The PDK used here is IHP SG13G2 with a modified .lib file: the timing, capacitance and power values were changed, while the .lef, .gds and wire RC files are unchanged. All results below are for the modified .lib, and differ from what the original PDK gives.

`config.mk`:
```
export PLATFORM = ihp-sg13g2
export DESIGN_NAME = vga_scan_gen
export DESIGN_NICKNAME = d
export VERILOG_FILES = /design/src/rtl/vga_scan_gen.sv
export SDC_FILE = /design/constraint.sdc
export NUM_CORES = 1
export LEC_CHECK = 0
export ABC_AREA = 1
export BUFFER_PORTS_ARGS = -buffer_cell sg13g2_buf_2
export CAP_MARGIN = 0
export CORE_MARGIN = 24
export CORE_UTILIZATION = 57
export CTS_BUF_LIST = sg13g2_buf_16
export CTS_CLUSTER_DIAMETER = 30
export DETAILED_ROUTE_END_ITERATION = 6
export LIB_FILES = /design/modified/sg13g2_stdcell_typ_1p20V_25C.lib
export PLACE_DENSITY = 0.89
export SYNTH_ARGS = -nofsm -noshare
export SYNTH_HDL_FRONTEND = slang
export SYNTH_SLANG_ARGS = --single-unit
```
`constraint.sdc`:
```
create_clock -name in_clk -period 0.8 [get_ports in_clk]
set_input_delay 0.16 -clock in_clk [delete_from_list [all_inputs] [get_ports in_clk]]
set_output_delay 0.16 -clock in_clk [all_outputs]
set_load 0.02 [all_outputs]
```
`src/rtl/vga_scan_gen.sv`:
```
// 640x480@60 raster-scan timing generator: scan counters, phase FSMs and registered sync/enable decodes.
// Optional build macro VGA_PIXEL_EN_EN adds a pixel_en port that gates every register update.
module vga_scan_gen #(
   parameter int H_ACTIVE = 640,
   parameter int H_FP     = 16,
   parameter int H_SYNC   = 96,
   parameter int H_BP     = 48,
   parameter int V_ACTIVE = 480,
   parameter int V_FP     = 10,
   parameter int V_SYNC   = 2,
   parameter int V_BP     = 33
) (
   input  logic       in_clk,
   input  logic       reset,
`ifdef VGA_PIXEL_EN_EN
   input  logic       pixel_en,
`endif
   output logic [9:0] x_out,
   output logic [9:0] y_out,
   output logic       hsync,
   output logic       vsync,
   output logic       display_on,
   output logic       line_end,
   output logic       frame_end
);

   localparam int H_TOTAL = H_ACTIVE + H_FP + H_SYNC + H_BP;
   localparam int V_TOTAL = V_ACTIVE + V_FP + V_SYNC + V_BP;

   localparam logic [9:0] H_A_END = 10'(H_ACTIVE - 1);
   localparam logic [9:0] H_F_END = 10'(H_ACTIVE + H_FP - 1);
   localparam logic [9:0] H_S_END = 10'(H_ACTIVE + H_FP + H_SYNC - 1);
   localparam logic [9:0] H_LAST  = 10'(H_TOTAL - 1);
   localparam logic [9:0] V_A_END = 10'(V_ACTIVE - 1);
   localparam logic [9:0] V_F_END = 10'(V_ACTIVE + V_FP - 1);
   localparam logic [9:0] V_S_END = 10'(V_ACTIVE + V_FP + V_SYNC - 1);
   localparam logic [9:0] V_LAST  = 10'(V_TOTAL - 1);

   generate
      if (H_TOTAL > 1024 || V_TOTAL > 1024) begin : g_bad_totals
         $error("vga_scan_gen: H_TOTAL and V_TOTAL must not exceed 1024");
      end
   endgenerate

   typedef enum logic [1:0] {H_ACT, H_FRONT, H_SYNCP, H_BACK} h_state_t;
   typedef enum logic [1:0] {V_ACT, V_FRONT, V_SYNCP, V_BACK} v_state_t;

   h_state_t   r_h_state, w_h_next;
   v_state_t   r_v_state, w_v_next;
   logic [9:0] r_x, r_y, w_x_next, w_y_next;
   logic       r_hsync, r_vsync, r_display_on, r_line_end, r_frame_end;
   logic       w_hsync_next, w_vsync_next, w_display_next, w_line_end_next, w_frame_end_next;
   logic       w_adv, w_line_wrap;

`ifdef VGA_PIXEL_EN_EN
   assign w_adv = pixel_en;
`else
   assign w_adv = 1'b1;
`endif

   assign w_line_wrap = (r_x == H_LAST);

   always_comb begin
      w_x_next  = r_x;
      w_y_next  = r_y;
      w_h_next  = r_h_state;
      w_v_next  = r_v_state;
      if (w_adv) begin
         w_x_next = w_line_wrap ? 10'd0 : r_x + 10'd1;
         unique case (r_h_state)
            H_ACT:   if (r_x == H_A_END) w_h_next = H_FRONT;
            H_FRONT: if (r_x == H_F_END) w_h_next = H_SYNCP;
            H_SYNCP: if (r_x == H_S_END) w_h_next = H_BACK;
            H_BACK:  if (w_line_wrap)    w_h_next = H_ACT;
            default: w_h_next = H_ACT;
         endcase
         if (w_line_wrap) begin
            w_y_next = (r_y == V_LAST) ? 10'd0 : r_y + 10'd1;
            unique case (r_v_state)
               V_ACT:   if (r_y == V_A_END) w_v_next = V_FRONT;
               V_FRONT: if (r_y == V_F_END) w_v_next = V_SYNCP;
               V_SYNCP: if (r_y == V_S_END) w_v_next = V_BACK;
               V_BACK:  if (r_y == V_LAST)  w_v_next = V_ACT;
               default: w_v_next = V_ACT;
            endcase
         end
      end
   end

   // Decodes are taken from the next state/position so the registered outputs line up with the counters.
   always_comb begin
      w_hsync_next     = (w_h_next != H_SYNCP);
      w_vsync_next     = (w_v_next != V_SYNCP);
      w_display_next   = (w_h_next == H_ACT) && (w_v_next == V_ACT);
      w_line_end_next  = (w_x_next == H_LAST);
      w_frame_end_next = (w_x_next == H_LAST) && (w_y_next == V_LAST);
   end

   always_ff @(posedge in_clk) begin
      if (!reset) begin
         r_x          <= 10'd0;
         r_y          <= 10'd0;
         r_h_state    <= H_ACT;
         r_v_state    <= V_ACT;
         r_hsync      <= 1'b1;
         r_vsync      <= 1'b1;
         r_display_on <= 1'b1;
         r_line_end   <= 1'b0;
         r_frame_end  <= 1'b0;
      end else begin
         r_x          <= w_x_next;
         r_y          <= w_y_next;
         r_h_state    <= w_h_next;
         r_v_state    <= w_v_next;
         r_hsync      <= w_hsync_next;
         r_vsync      <= w_vsync_next;
         r_display_on <= w_display_next;
         r_line_end   <= w_line_end_next;
         r_frame_end  <= w_frame_end_next;
      end
   end

   assign x_out      = r_x;
   assign y_out      = r_y;
   assign hsync      = r_hsync;
   assign vsync      = r_vsync;
   assign display_on = r_display_on;
   assign line_end   = r_line_end;
   assign frame_end  = r_frame_end;

endmodule

```
`ihp-sg13g2_excerpts/config.mk`:
```
# From ihp-sg13g2/config.mk (excerpt)
# The design's config.mk overrides what is set with ?=.
export DONT_USE_CELLS += \
sg13g2_lgcp_1 \
sg13g2_sighold \
sg13g2_slgcp_1 \
sg13g2_dfrbp_2
export IO_PLACER_V ?= Metal2
export IO_PLACER_H ?= Metal3
export MIN_ROUTING_LAYER    ?= Metal2
export MAX_ROUTING_LAYER    ?= Metal5
```
`ihp-sg13g2_excerpts/tech.lef`:
```
# From ihp-sg13g2/lef/sg13g2_tech.lef (excerpt)
LAYER Metal2
  TYPE ROUTING ;
  DIRECTION VERTICAL ;
  PITCH 0.48 ;
  WIDTH 0.20 ;
END Metal2
LAYER Metal3
  TYPE ROUTING ;
  DIRECTION HORIZONTAL ;
  PITCH 0.42 ;
  WIDTH 0.20 ;
END Metal3
LAYER Metal4
  TYPE ROUTING ;
  DIRECTION VERTICAL ;
  PITCH 0.48 ;
  WIDTH 0.20 ;
END Metal4
LAYER Metal5
  TYPE ROUTING ;
  DIRECTION HORIZONTAL ;
  PITCH 0.42 ;
  WIDTH 0.20 ;
END Metal5
# From ihp-sg13g2/lef/sg13g2_stdcell.lef (excerpt)
SITE CoreSite
  CLASS CORE ;
  SIZE 0.48 BY 3.78 ;
END CoreSite
```
`ihp-sg13g2_excerpts/setRC.tcl`:
```
# From ihp-sg13g2/setRC.tcl (excerpt)
# Resistance in kohm and capacitance in pF, per um of wire. Final timing uses extracted values instead.
set_layer_rc -layer Metal2 -resistance 2.53519E-03 -capacitance 1.69121E-04
set_layer_rc -layer Metal3 -resistance 1.54329E-03 -capacitance 1.82832E-04
set_layer_rc -layer Metal4 -resistance 6.31424E-04 -capacitance 1.66454E-04
set_layer_rc -layer Metal5 -resistance 6.84051E-04 -capacitance 8.57431E-05
set_wire_rc -signal -resistance 2.07259E-03 -capacitance 1.73072E-04
set_wire_rc -clock -resistance 2.48603E-03 -capacitance 1.44812E-04
```
`ihp-sg13g2_excerpts/modified/cells.lib`:
```
/* modified .lib: these are not the original PDK's values */
/* Excerpt of the modified library that the flow read. Cells: for some kinds of gate, the type with
   the most instances after synthesis. Some cells of the worst setup path after layout are included.
   Delay tables are given for some arcs of that path, cut to the rows and columns near its slews and
   loads. Further tables are examples, with their first few index points only. Everything else is
   left out. */
/* /design/modified/sg13g2_stdcell_typ_1p20V_25C.lib (modified) */
library (sg13g2_stdcell_typ_1p20V_25C) {
  delay_model : table_lookup;
  capacitive_load_unit (1,pf);
  leakage_power_unit : "1pW";
  time_unit : "1ns";
  voltage_unit : "1V";
  input_threshold_pct_fall : 50;
  input_threshold_pct_rise : 50;
  nom_voltage : 1.2;
  output_threshold_pct_fall : 50;
  output_threshold_pct_rise : 50;
  slew_lower_threshold_pct_fall : 20;
  slew_lower_threshold_pct_rise : 20;
  slew_upper_threshold_pct_fall : 80;
  slew_upper_threshold_pct_rise : 80;
  power_lut_template (POWER_7x7ds1) {
    variable_1 : input_transition_time;
    variable_2 : total_output_net_capacitance;
  }
  lu_table_template (TIMING_DELAY_7x7ds1) {
    variable_1 : input_net_transition;
    variable_2 : total_output_net_capacitance;
  }
  power_lut_template (passive_POWER_7x1ds1) {
    variable_1 : input_transition_time;
  }
  cell (sg13g2_a21oi_1) {
    area : 9.072;
    cell_leakage_power : 91.5816;
    pin (Y) {
      direction : "output";
      function : "!((A1*A2)+B1)";
      max_capacitance : 0.3;
      timing () {
        related_pin : "A1";
        timing_sense : negative_unate;
        timing_type : combinational;
        cell_rise (TIMING_DELAY_7x7ds1) {
          index_1 ("0.0186, 0.0966");
          index_2 ("0.001, 0.0234");
          values ( \
            "0.0398737, 0.151898", \
            "0.0617506, 0.179488" \
          );
        }
      }
    }
    pin (A1) {
      direction : "input";
      capacitance : 0.00295364;
    }
    pin (A2) {
      direction : "input";
      capacitance : 0.0029885;
    }
    pin (B1) {
      direction : "input";
      capacitance : 0.00282072;
    }
  }
  cell (sg13g2_and2_1) {
    area : 9.072;
    cell_leakage_power : 129.353;
    pin (X) {
      direction : "output";
      function : "(A*B)";
      max_capacitance : 0.3;
      timing () {
        related_pin : "A";
        timing_sense : positive_unate;
        timing_type : combinational;
        cell_rise (TIMING_DELAY_7x7ds1) {
          index_1 ("0.0186, 0.0966");
          index_2 ("0.001, 0.0234");
          values ( \
            "0.0377896, 0.0769967", \
            "0.0561377, 0.0958996" \
          );
        }
      }
    }
    pin (A) {
      direction : "input";
      capacitance : 0.00269511;
    }
    pin (B) {
      direction : "input";
      capacitance : 0.00268829;
    }
  }
  cell (sg13g2_buf_1) {
    area : 7.2576;
    cell_leakage_power : 137.896;
    pin (X) {
      direction : "output";
      function : "A";
      max_capacitance : 0.3;
      timing () {
        related_pin : "A";
        timing_sense : positive_unate;
        timing_type : combinational;
        cell_fall (TIMING_DELAY_7x7ds1) {
          index_1 ("0.0966, 0.174");
          index_2 ("0.001, 0.0234");
          values ( \
            "0.0752235, 0.12508", \
            "0.0927705, 0.143848" \
          );
        }
      }
    }
    pin (A) {
      direction : "input";
      capacitance : 0.00244446;
    }
  }
  cell (sg13g2_dfrbpq_1) {
    area : 48.9888;
    cell_leakage_power : 536.042;
    pin (Q) {
      direction : "output";
      function : "IQ";
      max_capacitance : 0.3;
    }
    pin (CLK) {
      direction : "input";
      capacitance : 0.00312974;
      internal_power () {
        rise_power (passive_POWER_7x1ds1) {
          index_1 ("0.0186, 0.0966");
          values ( \
            "0.00751182, 0.00724914" \
          );
        }
      }
    }
    pin (D) {
      direction : "input";
      capacitance : 0.00160417;
    }
    pin (RESET_B) {
      direction : "input";
      capacitance : 0.00574793;
    }
    ff (IQ,IQN) {
      clear : "RESET_B'";
      clocked_on : "CLK";
      next_state : "D";
    }
  }
  cell (sg13g2_dfrbpq_2) {
    area : 50.8032;
    pin (Q) {
      direction : "output";
      function : "IQ";
      max_capacitance : 0.6;
      timing () {
        related_pin : "CLK";
        timing_sense : non_unate;
        timing_type : rising_edge;
        cell_rise (TIMING_DELAY_7x7ds1) {
          index_1 ("0.0186, 0.0966, 0.174");
          index_2 ("0.001, 0.0468");
          values ( \
            "0.107187, 0.153117", \
            "0.131218, 0.177142", \
            "0.147658, 0.193572" \
          );
        }
      }
    }
    pin (CLK) {
      direction : "input";
      capacitance : 0.00314034;
    }
    pin (D) {
      direction : "input";
      capacitance : 0.00160831;
    }
    pin (RESET_B) {
      direction : "input";
      capacitance : 0.00579771;
    }
    ff (IQ,IQN) {
      clear : "RESET_B'";
      clocked_on : "CLK";
      next_state : "D";
    }
  }
  cell (sg13g2_inv_1) {
    area : 5.4432;
    cell_leakage_power : 104.585;
    pin (Y) {
      direction : "output";
      function : "!(A)";
      max_capacitance : 0.3;
    }
    pin (A) {
      direction : "input";
      capacitance : 0.00349829;
    }
  }
  cell (sg13g2_inv_2) {
    area : 7.2576;
    pin (Y) {
      direction : "output";
      function : "!(A)";
      max_capacitance : 0.6;
      timing () {
        related_pin : "A";
        timing_sense : negative_unate;
        timing_type : combinational;
        cell_rise (TIMING_DELAY_7x7ds1) {
          index_1 ("0.0186, 0.0966");
          index_2 ("0.001, 0.0468");
          values ( \
            "0.0116232, 0.0547964", \
            "0.0218813, 0.0823654" \
          );
        }
      }
    }
    pin (A) {
      direction : "input";
      capacitance : 0.00692335;
    }
  }
  cell (sg13g2_nand2_1) {
    area : 7.2576;
    cell_leakage_power : 73.9335;
    pin (Y) {
      direction : "output";
      function : "!(A*B)";
      max_capacitance : 0.3;
      timing () {
        related_pin : "A";
        timing_sense : negative_unate;
        timing_type : combinational;
        cell_rise (TIMING_DELAY_7x7ds1) {
          index_1 ("0.0186, 0.0966");
          index_2 ("0.001, 0.0234");
          values ( \
            "0.013858, 0.0529848", \
            "0.0266604, 0.0790029" \
          );
        }
      }
      internal_power () {
        related_pin : "B";
        rise_power (POWER_7x7ds1) {
          index_1 ("0.0186, 0.0966");
          index_2 ("0.001, 0.0234");
          values ( \
            "0.00149616, 0.00160932", \
            "0.00137915, 0.00150491" \
          );
        }
      }
    }
    pin (A) {
      direction : "input";
      capacitance : 0.0032611;
    }
    pin (B) {
      direction : "input";
      capacitance : 0.00336528;
    }
  }
  cell (sg13g2_nand4_1) {
    area : 10.8864;
    pin (Y) {
      direction : "output";
      function : "!(A*B*C*D)";
      max_capacitance : 0.3;
      timing () {
        related_pin : "B";
        timing_sense : negative_unate;
        timing_type : combinational;
        cell_fall (TIMING_DELAY_7x7ds1) {
          index_1 ("0.0186, 0.0966");
          index_2 ("0.001, 0.0234, 0.039");
          values ( \
            "0.0434462, 0.152011, 0.226635", \
            "0.0592337, 0.171547, 0.246537" \
          );
        }
      }
    }
    pin (A) {
      direction : "input";
      capacitance : 0.00324426;
    }
    pin (B) {
      direction : "input";
      capacitance : 0.00340168;
    }
    pin (C) {
      direction : "input";
      capacitance : 0.00342285;
    }
    pin (D) {
      direction : "input";
      capacitance : 0.00338925;
    }
  }
  cell (sg13g2_nor2_1) {
    area : 7.2576;
    cell_leakage_power : 69.6557;
    pin (Y) {
      direction : "output";
      function : "!(A+B)";
      max_capacitance : 0.3;
      timing () {
        related_pin : "A";
        timing_sense : negative_unate;
        timing_type : combinational;
        cell_fall (TIMING_DELAY_7x7ds1) {
          index_1 ("0.0186, 0.0966, 0.174");
          index_2 ("0.001, 0.0234");
          values ( \
            "0.0140823, 0.0429293", \
            "0.0288046, 0.0690183", \
            "0.0372472, 0.0888412" \
          );
        }
      }
      timing () {
        related_pin : "B";
        timing_sense : negative_unate;
        timing_type : combinational;
        cell_rise (TIMING_DELAY_7x7ds1) {
          index_1 ("0.0186, 0.0966, 0.174");
          index_2 ("0.001, 0.0234");
          values ( \
            "0.0198485, 0.094015", \
            "0.0326582, 0.113785", \
            "0.0395776, 0.132411" \
          );
        }
      }
      internal_power () {
        related_pin : "B";
        rise_power (POWER_7x7ds1) {
          index_1 ("0.0186, 0.0966, 0.174");
          index_2 ("0.001, 0.0234");
          values ( \
            "0.00161027, 0.00191146", \
            "0.00155014, 0.00172886", \
            "0.00166122, 0.00171292" \
          );
        }
      }
    }
    pin (A) {
      direction : "input";
      capacitance : 0.00340556;
    }
    pin (B) {
      direction : "input";
      capacitance : 0.00326935;
    }
  }
  cell (sg13g2_o21ai_1) {
    area : 9.072;
    cell_leakage_power : 101.312;
    pin (Y) {
      direction : "output";
      function : "!((A1+A2)*B1)";
      max_capacitance : 0.3;
      timing () {
        related_pin : "A1";
        timing_sense : negative_unate;
        timing_type : combinational;
        cell_rise (TIMING_DELAY_7x7ds1) {
          index_1 ("0.0186, 0.0966, 0.174");
          index_2 ("0.001, 0.0234, 0.039");
          values ( \
            "0.0447838, 0.14983, 0.221759", \
            "0.0638834, 0.171541, 0.24366", \
            "0.0763023, 0.190123, 0.262505" \
          );
        }
      }
    }
    pin (A1) {
      direction : "input";
      capacitance : 0.00377614;
    }
    pin (A2) {
      direction : "input";
      capacitance : 0.00374147;
    }
    pin (B1) {
      direction : "input";
      capacitance : 0.00359479;
    }
  }
  cell (sg13g2_or2_1) {
    area : 9.072;
    cell_leakage_power : 181.534;
    pin (X) {
      direction : "output";
      function : "(A+B)";
      max_capacitance : 0.3;
      timing () {
        related_pin : "A";
        timing_sense : positive_unate;
        timing_type : combinational;
        cell_rise (TIMING_DELAY_7x7ds1) {
          index_1 ("0.0186, 0.0966, 0.174");
          index_2 ("0.001, 0.0234, 0.039");
          values ( \
            "0.037202, 0.0807451, 0.109411", \
            "0.0617301, 0.105618, 0.134319", \
            "0.077548, 0.12201, 0.150684" \
          );
        }
      }
    }
    pin (A) {
      direction : "input";
      capacitance : 0.00244406;
    }
    pin (B) {
      direction : "input";
      capacitance : 0.00227415;
    }
  }
  cell (sg13g2_tiehi) {
    area : 7.2576;
    cell_leakage_power : 62.7114;
    pin (L_HI) {
      direction : "output";
      function : "1";
    }
  }
}
```
Results with the modified .lib:
==> Yosys cells after proc, flatten, opt, wreduce, memory -nomap -nowiden <==
Index checks and enable logic that the tools add are counted.
{ "word_totals": {"output_inout_bits": 25, "word_cells": 49, "in_bits": 2, "reg_bits": 29} }
{ "classes": {"eq_ne": 18, "muxes": 14, "reduce_logical": 6, "add_sub_neg": 2} }
{ "op_table": {"columns": ["op", "count"], "rows": [
  ["10-bit == test, second input constant", 7],
  ["10-bit by 9-bit == test with 1-bit output, second input constant", 3],
  ["10-bit 2-to-1 mux", 3],
  ["10-bit by 1-bit adder with 10-bit output, second input constant", 2],
  ["2-bit 2-to-1 mux", 9],
  ["2-bit case mux with 4 select lines", 2],
  ["2-bit == test, second input constant", 4],
  ["2-bit zero test", 4],
  ["2-bit by 1-bit == test with 1-bit output, second input constant", 2],
  ["2-bit != test, second input constant", 2],
  ["1-bit logical AND", 2]
]} }

==> Depth between registers and ports, before layout <==
{ "depth": {"word_depth": 6, "mapped_depth": 12} }

==> Least setup slack after synthesis <==
OpenSTA, ideal clock, no wires.
{ "synth_path": {"path_kind": "flip-flop to flip-flop", "from": "register r_x[0], in the netlist x_out[0]", "to": "register r_frame_end, in the netlist frame_end", "setup_time_ps": 74, "arrival_time_ps": 634, "path_buffers": 0, "path_stages_with_launch": 10, "setup_slack_ps": 92, "period_less_slack_ps": 708, "required_time_ps": 726, "path_cell_list": "dfrbpq_1 > nand2_2 > nor3_2 > nand3_1 > or2_1 > nand2_2 > nand3_1 > nor2_1 > nand2_1 > nor2_1"} }
{ "synth_between": {"elab_chain_cells": 4} }
{ "synth_rtl": {"columns": ["element", "line", "text"], "rows": [
  ["start, declared", "50", "logic [9:0] r_x, r_y, w_x_next, w_y_next;"],
  ["start signal, assigned", "111", "r_x <= w_x_next;"],
  ["10-bit by 1-bit adder with 10-bit output or 10-bit == test (tied branches)", "69, 61", null],
  ["10-bit 2-to-1 mux (on tied branches)", "69, 77", null],
  ["10-bit == test", "96", "w_frame_end_next = (w_x_next == H_LAST) && (w_y_next == V_LAST);"],
  ["1-bit logical AND *", "96", null],
  ["end signal, assigned", "119", "r_frame_end <= w_frame_end_next;"],
  ["end, declared", "51", "logic r_hsync, r_vsync, r_display_on, r_line_end, r_frame_end;"]
]} }
Mark *: on every way between the ends. The rest lies on a longest branch, timed or not.
A chain may end at the register's enable or synchronous reset.

==> Worst setup path after layout <==
{ "layout_path": {"from": "register r_x[1], in the netlist x_out[1]", "to": "register r_frame_end, in the netlist frame_end"} }
Same word-level chain as after synthesis.

==> Cells and area after synthesis, for the excerpt's cell types <==
{ "synth_cells_by_type": {"columns": ["lib_cell", "count", "area_um2"], "rows": [
  ["nor2_1", 53, 384.7],
  ["nand2_1", 39, 283.0],
  ["dfrbpq_1", 29, 1420.7],
  ["inv_1", 28, 152.4],
  ["nand4_1", 5, 54.4],
  ["a21oi_1", 4, 36.3],
  ["and2_1", 4, 36.3],
  ["buf_1", 2, 14.5],
  ["o21ai_1", 1, 9.1],
  ["or2_1", 1, 9.1],
  ["inv_2", 1, 7.3],
  ["tiehi", 1, 7.3],
  ["types not in the excerpt (9)", 57, 566.1],
  ["total", 225, 2981.1]
]} }

==> Worst setup path after layout, arc by arc <==
With extracted wires. A load is pins plus wire; the timer also models wire resistance, so a delay can differ from the table's value at that load.
{ "layout_launch": {"path_kind": "flip-flop to flip-flop", "launch_clock_arrival_ns": 0.1354} }
{ "layout_arcs": {"columns": ["lib_cell", "pins", "edge_in_out", "wire_delay_in_ns", "input_slew_ns", "fanout", "output_load_pF", "cell_delay_ns"], "rows": [
  ["dfrbpq_2", "CLK -> Q", "rise -> rise", 0.0000, 0.0173, 4, 0.0242, 0.1298],
  ["nand2_2", "A -> Y", "rise -> fall", 0.0003, 0.0389, 3, 0.0243, 0.0530],
  ["inv_2", "A -> Y", "fall -> rise", 0.0003, 0.0512, 4, 0.0200, 0.0368],
  ["nand2_2", "B -> Y", "rise -> fall", 0.0001, 0.0337, 2, 0.0120, 0.0382],
  ["nor2_2", "B -> Y", "fall -> rise", 0.0002, 0.0304, 8, 0.0373, 0.0810],
  ["nand4_1", "B -> Y", "rise -> fall", 0.0007, 0.0935, 3, 0.0129, 0.1181],
  ["buf_1", "A -> X", "fall -> fall", 0.0001, 0.1059, 1, 0.0050, 0.0861],
  ["nor2_1", "B -> Y", "fall -> rise", 0.0000, 0.0244, 1, 0.0064, 0.0387],
  ["nor2_1", "B -> Y", "rise -> fall", 0.0001, 0.0393, 1, 0.0103, 0.0290],
  ["nand2_2", "A -> Y", "fall -> rise", 0.0002, 0.0247, 2, 0.0124, 0.0237],
  ["nor2_1", "A -> Y", "rise -> fall", 0.0001, 0.0247, 1, 0.0060, 0.0218],
  ["nand2_1", "A -> Y", "fall -> rise", 0.0001, 0.0170, 1, 0.0041, 0.0190],
  ["nor2_1", "A -> Y", "rise -> fall", 0.0000, 0.0202, 1, 0.0024, 0.0162]
]} }
{ "layout_capture": {"arrival_time_ns": 0.8288, "required_time_ns": 0.8654, "setup_slack_ns": 0.0365} }

Results with the modified .lib:
==> flow_metrics.tcl <==
set metrics [dict create \
    p_per_area_nw_per_um2 798.1 \
    yosys_warnings 1 \
    crit_family "simple AND/OR/NAND/NOR gates" \
    drv_cap 0 \
    drive_gt1_share_pct 19.74 \
    grt_overflow_total 0 \
    path_common_cell "nor2_1" \
    place_ws_ns 0.01978 \
    vias 1683 \
    tritoncts "done" \
    synth.distinct_cells 21 \
    multi_input_area_um2 1408 \
    first_global_vias 1619 \
    switching_share_pct 19.45 \
    timing.final.ws_setup_ns 0.03652 \
    path_cells "nand2_2 > inv_2 > nand2_2 > nor2_2 > nand4_1 > buf_1 > nor2_1 > nor2_1 > nand2_2 > nor2_1 > nand2_1 > nor2_1" \
    wirelength_um 5934 \
    clock.fmax_mhz 1310 \
    crit_end "frame_end" \
    holdCritPathClass "input pin to register" \
    yosysTopAreaCellShare_pct 47.66 \
    root_buffer "buf_16" \
    worst-path-stages 12 \
    cpPeakStageDelay_ns 0.13 \
    vdd_drop_max_mv 8.037 \
    fin_util_pct 81.96 \
    ioPinCount 27 \
    worstSetupStartpoint "x_out[1]" \
    slew_headroom_pct 94.41 \
    r2r_cells 12 \
    final_hold_viol_count 0 \
    num_tap_cells 0 \
    rows 18 \
    fill_cells 198 \
    drt_iter0_markers 150 \
    nNetsFinal 310 \
    setup-violations-final 0 \
    firstDrtPassIters 4 \
    reg2reg_slack_ns 0.04 \
    worstMarginPinSlew_ns 0.1402 \
    syn_area_um2 2981 \
    synth_top_area_cell "dfrbpq_1" \
    worstPathArrival_ns 0.83 \
    area_delta_synth_final_pct 34.69 \
    p_int_w 0.002581 \
    cp_max_fo 8 \
    die_area_um2 14480 \
    synth_seq_area_share_pct 47.66 \
    clockBufferDepth 2 \
    initial_core_util_pct 60.85 \
    worstPathBufferInverterCount 2 \
    drt_drc_violations_left 0 \
    post-route-min-period_ns 0.7635 \
    worstReg2RegEnd "frame_end" \
    diodes 0 \
    core_area_um2 4899 \
    grt_antenna_before_repair 0 \
    maxSlewViolCount 0 \
    cp_slowest_cell "dfrbpq_2" \
    ff_latch_area_um2 1430 \
    wl_per_cell_um 19.20 \
    rr_startpoint "x_out[1]" \
    numPortBuffers 26 \
    die_h_um 120.3 \
    clkLatencyLatePin_ns 0.14 \
    seqPwrFrac_pct 41.8 \
    drv_fanout 0 \
    detail_route.vias_per_cell 5.447 \
    grt_pass1_wl_um 9158 \
    place_hpwl_um 4449 \
    grt_start_max_net_pins 9 \
    p_leak_nw 90.54 \
    crit_required_ns 0.87 \
    ys_ff_latch 29 \
    status "complete, no violations" \
    synth.avg_cell_area_um2 13.25 \
    power.share.clock_pct 56.2 \
    clk_pin_slew_ns 0.02 \
    synth_area_leaders "dfrbpq_1 48%, nor2_1 13%, nand2_1 9.5%, nor3_1 5.8%, inv_1 5.1%" \
    finalCritPeriodShare_pct 95.44 \
    cts_buffers 9 \
    power.switching_w 0.0006233 \
    pwr-share-comb_pct 2.0 \
    ctsHtreeMaxLevel 3 \
    track_usage_pct 5.803 \
    cts.sinks 29 \
    startpoint_type "register" \
    gp_congestion 0.5083 \
    finalPower_w 0.003205 \
    die_w_um 120.3 \
    synthCells 225 \
    crit_path_end_kind "register" \
    skew_ns 0.005176 \
    ant_nets 0 \
    setup.worst_path.class "register to register" \
]
==> final cells by class <==
type	instances	area share, %
Clock buffer	9	10.17
Clock inverter	3	0.4067
Inverter	29	3.976
Multi-Input combinational cell	164	35.07
Sequential cell	29	35.61
Tie cell	29	5.242
Timing Repair Buffer	46	9.535
==> registers in the layout, summed over array words and instances, names as in the netlist <==
signal	count
x_out	10
r_v_state	2
frame_end	1
r_h_state	2
y_out	10
display_on	1
line_end	1
vsync	1
hsync	1
==> layer usage <==
metal   track usage, %  wire length (um)  vias up
Metal2           15.29              3035      733
Metal4               0               516        0
Metal1               -                 -      873
Metal5               0                 0        -
Metal3           8.698              2382       77
==> how the worst min path moves through the flow <==
stage / startpoint / to / slack (ns) / cells past startpoint
2_1_floorplan: reset / display_on / 0.20 / 1
3_3_place_gp: x_out[2] / x_out[2] / 0.19 / 2
3_5_place_dp: x_out[3] / x_out[3] / 0.20 / 2
4_1_cts: reset / x_out[7] / 0.17 / 2
5_1_grt: reset / x_out[7] / 0.15 / 2
6_report: reset / x_out[7] / 0.17 / 2
==> repair_timing <==
| action | 4_1_cts | 5_1_grt |
|---|---|---|
| resized for setup | 0 | 12 |
| endpoints found under the hold margin | 0 | 0 |
| endpoints found under the setup margin | 0 | 5 |
| hold buffers | 0 | 0 |
| setup buffers | 0 | 11 |
==> worst register-to-register path: cells and delay by family, from the launching register on <==
kind | cells | stage delay (ns)
simple gates | 10 | 0.44
flops | 1 | 0.13
buf+inv | 2 | 0.13
==> cells by family after synthesis <==
kind of cell	count (synthesis)	share of synthesized area, %
other	1	0.2435
DFF	29	47.66
and+or+nand+nor	159	44.74
AOI/OAI and AO/OA	5	1.522
buffers and inverters	31	5.843
==> cells in the mapped netlist <==
library cell  count
a21oi_1           4
and2_1            4
buf_1             2
dfrbpq_1         29
inv_1            28
inv_2             1
nand2_1          39
nand2_2           5
nand2b_1          3
nand3_1          15
nand4_1           5
nor2_1           53
nor2_2            2
nor2b_1           6
nor2b_2           1
nor3_1           19
nor3_2            4
nor4_1            2
o21ai_1           1
or2_1             1
tiehi             1
==> power by group through the flow <==
stage / clock [W] / combinational, W / sequential [W]
6_report: 0.00180 / 0.0000640 / 0.00134
5_1_grt: 0.00190 / 0.0000720 / 0.00134
3_3_place_gp: 0 / 0.0000602 / 0.00135
3_5_place_dp: 0 / 0.0000610 / 0.00135
2_1_floorplan: 0 / 0.0000333 / 0.00135
4_1_cts: 0.00184 / 0.0000615 / 0.00134
==> layout by cell type (no fill, tap or decap) <==
master	n
nor2_1	51
nand2_1	35
inv_1	31
tiehi	29
buf_2	27
dfrbpq_1	24
buf_1	19
nor3_1	18
nand3_1	15
nand2_2	9
buf_16	9
nor2b_1	6
nor3_2	5
nand4_1	5
dfrbpq_2	5
nor2_2	4
and2_1	4
a21oi_1	4
nand2b_1	3
nor4_1	2
o21ai_1	1
inv_2	1
nor2b_2	1
or2_1	1
==> stage by stage <==
step | cell area (um2) | hold WS (ns) | setup TNS (ns) | instances
floorplan | 3184 | 0.2023 | 0 | 253
global placement | 3473 | 0.1933 | 0 | 286
detailed placement | 3473 | 0.1956 | 0 | 286
CTS | 3897 | 0.1673 | 0 | 298
global route | 4015 | 0.1543 | -0.01041 | 309
finish | 4015 | 0.1728 | 0 | 309
Power figures use the tool's default switching activity.
